==> config.mk <==
export PLATFORM = ihp-sg13g2
export DESIGN_NAME = bin_down_counter
export DESIGN_NICKNAME = d
export VERILOG_FILES = /design/src/rtl/bin_cnt_pkg.sv /design/src/rtl/down_cnt_cell.sv /design/src/rtl/bin_down_counter.sv
export SDC_FILE = /design/constraint.sdc
export NUM_CORES = 1
export LEC_CHECK = 0
export ABC_AREA = 1
export ABC_CLOCK_PERIOD_IN_PS = 1350
export CAP_MARGIN = 20
export CORE_AREA = 24 24 87 90
export CTS_CLUSTER_DIAMETER = 40
export DETAILED_ROUTE_END_ITERATION = 8
export DIE_AREA = 0 0 111 114
export DONT_BUFFER_PORTS = 1
export SYNTH_ARGS = -nofsm -noshare
export SYNTH_HDL_FRONTEND = slang
export SYNTH_SLANG_ARGS = --single-unit
export TNS_END_PERCENT = 1
==> constraint.sdc <==
create_clock -name clk -period 1.35 [get_ports clk]
set_clock_uncertainty 0.15 [all_clocks]
set_input_delay 0.405 -clock clk [delete_from_list [all_inputs] [get_ports clk]]
set_output_delay 0.405 -clock clk [all_outputs]
set_load 0.01 [all_outputs]
==> src/rtl/bin_cnt_pkg.sv <==
// Shared definitions for the binary down-counter: state encoding and defaults.
package bin_cnt_pkg;

  // Default counter width when the parent does not override WIDTH.
  localparam int CNT_WIDTH_DFLT = 4;

  // RUN: counting (or waiting for en). HOLD: one-shot finished at zero.
  typedef enum logic [0:0] {
    RUN  = 1'b0,
    HOLD = 1'b1
  } cnt_state_e;

endpackage

==> src/rtl/down_cnt_cell.sv <==
// One bit of the down-counter: synchronous toggle flop with parallel load.
// Priority inside the cell is rst, then ld, then tog.
module down_cnt_cell (
  input  logic clk,
  input  logic rst,
  input  logic tog,
  input  logic ld,
  input  logic d,
  output logic q
);

  logic q_q;

  // Bit storage: clear, load, or toggle on the rising edge.
  always_ff @(posedge clk) begin
    if (rst) begin
      q_q <= 1'b0;
    end else if (ld) begin
      q_q <= d;
    end else if (tog) begin
      q_q <= ~q_q;
    end
  end

  assign q = q_q;

endmodule

==> src/rtl/bin_down_counter.sv <==
// Binary down-counter built from per-bit toggle cells, with a reload
// register, optional auto-reload on underflow and a registered borrow pulse.
module bin_down_counter
  import bin_cnt_pkg::*;
#(
  parameter int WIDTH       = CNT_WIDTH_DFLT,
  parameter int AUTO_RELOAD = 1
) (
  input  logic             clk,
  input  logic             rst,
  input  logic             en,
  input  logic             load,
  input  logic [WIDTH-1:0] load_val,
  output logic [WIDTH-1:0] q,
  output logic             zero,
  output logic             borrow,
  output logic             busy
);

  localparam logic AUTO_RELOAD_BIT = (AUTO_RELOAD != 0);

  logic [WIDTH-1:0] cnt_q;
  logic [WIDTH-1:0] reload_q;
  logic [WIDTH-1:0] reload_d;
  cnt_state_e       state_q;
  cnt_state_e       state_d;
  logic             borrow_q;
  logic             borrow_d;

  logic             cnt_is_zero;
  logic             run_en;
  logic             underflow;
  logic             dec;
  logic             cell_ld;
  logic [WIDTH-1:0] cell_d;
  logic [WIDTH-1:0] lower_zero;

  // load wins over en, and HOLD ignores en entirely.
  assign cnt_is_zero = (cnt_q == '0);
  assign run_en      = en & (state_q == RUN) & ~load;
  assign underflow   = run_en & cnt_is_zero;
  assign dec         = run_en & ~cnt_is_zero;

  // Cells load either the external value or, on auto-reload underflow, the
  // reload register. In one-shot mode an underflow leaves the cells at zero.
  assign cell_ld = load | (underflow & AUTO_RELOAD_BIT);
  assign cell_d  = load ? load_val : reload_q;

  // A bit toggles on a decrement only when every bit below it is zero.
  assign lower_zero[0] = 1'b1;
  generate
    for (genvar gi = 1; gi < WIDTH; gi++) begin : g_lz
      assign lower_zero[gi] = lower_zero[gi-1] & ~cnt_q[gi-1];
    end
  endgenerate

  generate
    for (genvar gi = 0; gi < WIDTH; gi++) begin : g_cell
      down_cnt_cell u_cell (
        .clk (clk),
        .rst (rst),
        .tog (dec & lower_zero[gi]),
        .ld  (cell_ld),
        .d   (cell_d[gi]),
        .q   (cnt_q[gi])
      );
    end
  endgenerate

  // Next-state for the reload register, state machine and borrow pulse.
  always_comb begin
    reload_d = reload_q;
    state_d  = state_q;
    borrow_d = 1'b0;
    if (load) begin
      reload_d = load_val;
      state_d  = RUN;
    end else if (underflow) begin
      borrow_d = 1'b1;
      if (!AUTO_RELOAD_BIT) begin
        state_d = HOLD;
      end
    end
  end

  // Control registers; reset leaves the reload register at all-ones.
  always_ff @(posedge clk) begin
    if (rst) begin
      reload_q <= '1;
      state_q  <= RUN;
      borrow_q <= 1'b0;
    end else begin
      reload_q <= reload_d;
      state_q  <= state_d;
      borrow_q <= borrow_d;
    end
  end

  assign q      = cnt_q;
  assign zero   = cnt_is_zero;
  assign borrow = borrow_q;
  assign busy   = (state_q == RUN);

endmodule

==> results.sh <==
export IMPL_status="finished clean"
export IMPL_grt_first_pass_wirelength_um=2530
export IMPL_synth_area_per_cell_um2=15.1
export IMPL_metal4WireLength_um=0
export IMPL_smallest_setup_slack_after_layout_ps=154
export IMPL_detail_route_drc_violations=0
export IMPL_switchingPower_mw=0.0992
export IMPL_postSynthCellCount=62
export IMPL_die_area_um2=12700
export IMPL_io_pins=15
export IMPL_detail_route_wirelength_metal2_um=690
export IMPL_power_mw=0.540
export IMPL_worst_setup_path_start_kind="register"
export IMPL_flow_area_growth_from_synthesis_pct=1.74
export IMPL_core_area_um2=3800
export IMPL_post_dp_hpwl_um=1310
export IMPL_layout_filler_cells=284
export IMPL_yosys_warnings=1
export IMPL_layout_commonest_cell="sg13g2_tiehi"
export IMPL_totalWireLength_um=1560
export IMPL_timing_hold_worst_start="rst"
export IMPL_post_drt_via_cell_ratio=5.19
export IMPL_die_h_um=114
export IMPL_tritoncts="done"
export IMPL_critical_register_to_register_path_startpoint="g_cell[2].u_cell.q$_SDFFE_PP0P_"
export IMPL_timing_final_crit_share_pct=88.6
export IMPL_grt_max_degree=9
export IMPL_cts_root_buffer_cell="sg13g2_buf_2"
export IMPL_synth_top_area_cell="sg13g2_dfrbpq_1"
export IMPL_grt_pass1_vias=381
export IMPL_tap_cells=0
export IMPL_wl_per_cell_um=22.6
export IMPL_initial_drt_markers=32
export IMPL_portion_of_the_post_synthesis_area_used_by_sequential_elements_pct=47.1
export IMPL_share_of_final_layout_standard_cells_stronger_than_drive_strength_1_pct=14.5
export IMPL_cts_hold_buffers_added=0
export IMPL_internal_power_mw=0.440
export IMPL_power_share_combinational_pct=10.2
export IMPL_track_usage_pct=1.93
export IMPL_h_tree_levels=1
export IMPL_post_layout_nonfiller_instances=69
export IMPL_synthesis_area_um2=936
export IMPL_critical_path_max_fanout=4
export IMPL_drt_pre_antenna_iters=2
export IMPL_die_w_um=111
export IMPL_antenna_left=0
export IMPL_setup_viol=0
export IMPL_yosysTopAreaCellShare_pct=47.1
export IMPL_cts_post_setup_buffers_inserted=0
export IMPL_clockBufferDepth=2
export IMPL_design_final_nets=78
export IMPL_setup_tns_final_ps=0
export IMPL_port_buffers=0
export IMPL_insertion_delay_ps=160
export IMPL_worst_pin_slew_ps=182
export IMPL_powerDensity_nw_per_um2=566
export IMPL_class_of_the_tightest_hold_or_removal_check="in -> reg"
export IMPL_worst_setup_hold_path_clk_slew_ps=50
export IMPL_cts_repair_resized=0
export IMPL_timing_final_crit_period_ps=1200
export IMPL_fmax_ghz=0.836
export IMPL_place_inst=65
export IMPL_synth_top_cells_by_area="sg13g2_dfrbpq_1 47%, sg13g2_nand2b_1 6.8%, sg13g2_nand2_1 6.2%"
export IMPL_cells_along_the_critical_path="nor2_1, and2_1"
export IMPL_drv_max_cap_violation_count=0
export IMPL_dp_worst_setup_slack_ps=180
export IMPL_clock_sink_count=9
export IMPL_power_leakage_nw=178
export IMPL_worstSetupEndpointType="output pin"
export IMPL_netlist_cell_type_count=17
export IMPL_clock_power_share_pct=19.5
export IMPL_synth_ff_latch_count=9
export IMPL_power_sequential_fraction_pct=70.3
export IMPL_hold_violations=0
export IMPL_wl_metal3_um=869
export IMPL_slowest_delay_ps=230
export IMPL_power_switching_share_pct=18.4
export IMPL_top_signal_layer_used="Metal3"
export IMPL_worstPathRequired_ps=800
export IMPL_final_gp_congestion=0.499
export IMPL_initial_utilization_pct=24.6
export IMPL_maximum_resistive_drop_on_vdd_uv=1130
export IMPL_slew_headroom_pct=92.7
export IMPL_antenna_cells=0
export IMPL_timing_final_max_slew_violations=0
export IMPL_cp_class="reg -> out"
export IMPL_rsz0062_at_grt="no"
export IMPL_rows=16
export IMPL_most_common_layout_cells="10 x sg13g2_tiehi, 9 x sg13g2_dfrbpq_1, 8 x sg13g2_nand2_1"
export IMPL_final_core_utilization_pct=25.0
export IMPL_crit_start="g_cell[2].u_cell.q$_SDFFE_PP0P_"
export IMPL_crit_path_top_delay_cell="sg13g2_dfrbpq_1"
export IMPL_timing_critical_path_arrival_ps=640
export IMPL_vias=358
export IMPL_max_fanout_violation_count=0
export IMPL_congestion_overflow_gr=0
export IMPL_antenna_found_initial=0
export IMPL_cts_made_buffers=3
Yosys cell counts:
cell type,number
sg13g2_inv_2,2
sg13g2_buf_16,1
sg13g2_nand2_1,8
sg13g2_nand2b_1,7
sg13g2_mux2_2,2
sg13g2_inv_1,4
sg13g2_and2_1,1
sg13g2_a21oi_1,5
sg13g2_tiehi,1
sg13g2_nand3_1,4
sg13g2_dfrbpq_1,9
sg13g2_nor2_2,2
sg13g2_o21ai_1,3
sg13g2_nor2_1,3
sg13g2_nand2_2,1
sg13g2_buf_1,5
sg13g2_nor2b_1,4
flip-flops by register name, indices dropped and copies added, names as in the netlist:
register         flops
borrow               1
g_cell.u_cell.q      4
reload_q             4
power by group through the flow:
stage	Sequential, mW	Clock, mW	Combinational [mW]
6_report	0.379	0.105	0.0551
5_1_grt	0.381	0.120	0.0636
4_1_cts	0.380	0.107	0.0548
3_5_place_dp	0.386	0	0.0545
3_3_place_gp	0.385	0	0.0534
2_1_floorplan	0.378	0	0.0618
worst max-delay path: cells and delay by family (launching register included):
family	cells	cell delay, ps
simple gates	2	250
flops	1	230
cell families after synthesis:
logic type	Yosys count	synth area share, %
and+or+nand+nor	30	27.5
buffers and inverters	12	12.6
DFF	9	47.1
AOI/OAI and AO/OA	8	7.75
muxes	2	4.26
other	1	0.775
per-stage QoR:
stage | hold WS (ps) | cell area [µm²]
after floorplan | 129 | 1000
after global placement | 182 | 920
after detailed placement | 178 | 920
after CTS | 144 | 953
after global routing | 131 | 953
final | 146 | 953
layout make-up:
type / count / area, µm² / share of cell area (%)
clock inverter: 1 / 5.44 / 0.571
multi-input combinational: 40 / 370 / 38.9
inverter: 6 / 36.3 / 3.81
clock buffer: 3 / 27.2 / 2.86
tie: 10 / 72.6 / 7.62
sequential: 9 / 441 / 46.3
metal layers:
layer | vias to the layer above | track usage, %
Metal3 | 0 | 3.78
Metal4 | 0 | 0
Metal5 | - | 0
Metal1 | 199 | -
Metal2 | 159 | 3.93
path summary, 6_finish.rpt:
kind	endpoint	slack [ps]	depth (start not counted)
max	zero	150	2
min	g_cell[3].u_cell.q$_SDFFE_PP0P_	150	1
max reg2reg	g_cell[0].u_cell.q$_SDFFE_PP0P_	270	7
min reg2reg	g_cell[3].u_cell.q$_SDFFE_PP0P_	200	2
Note: power is estimated with default switching activity, not from simulation.
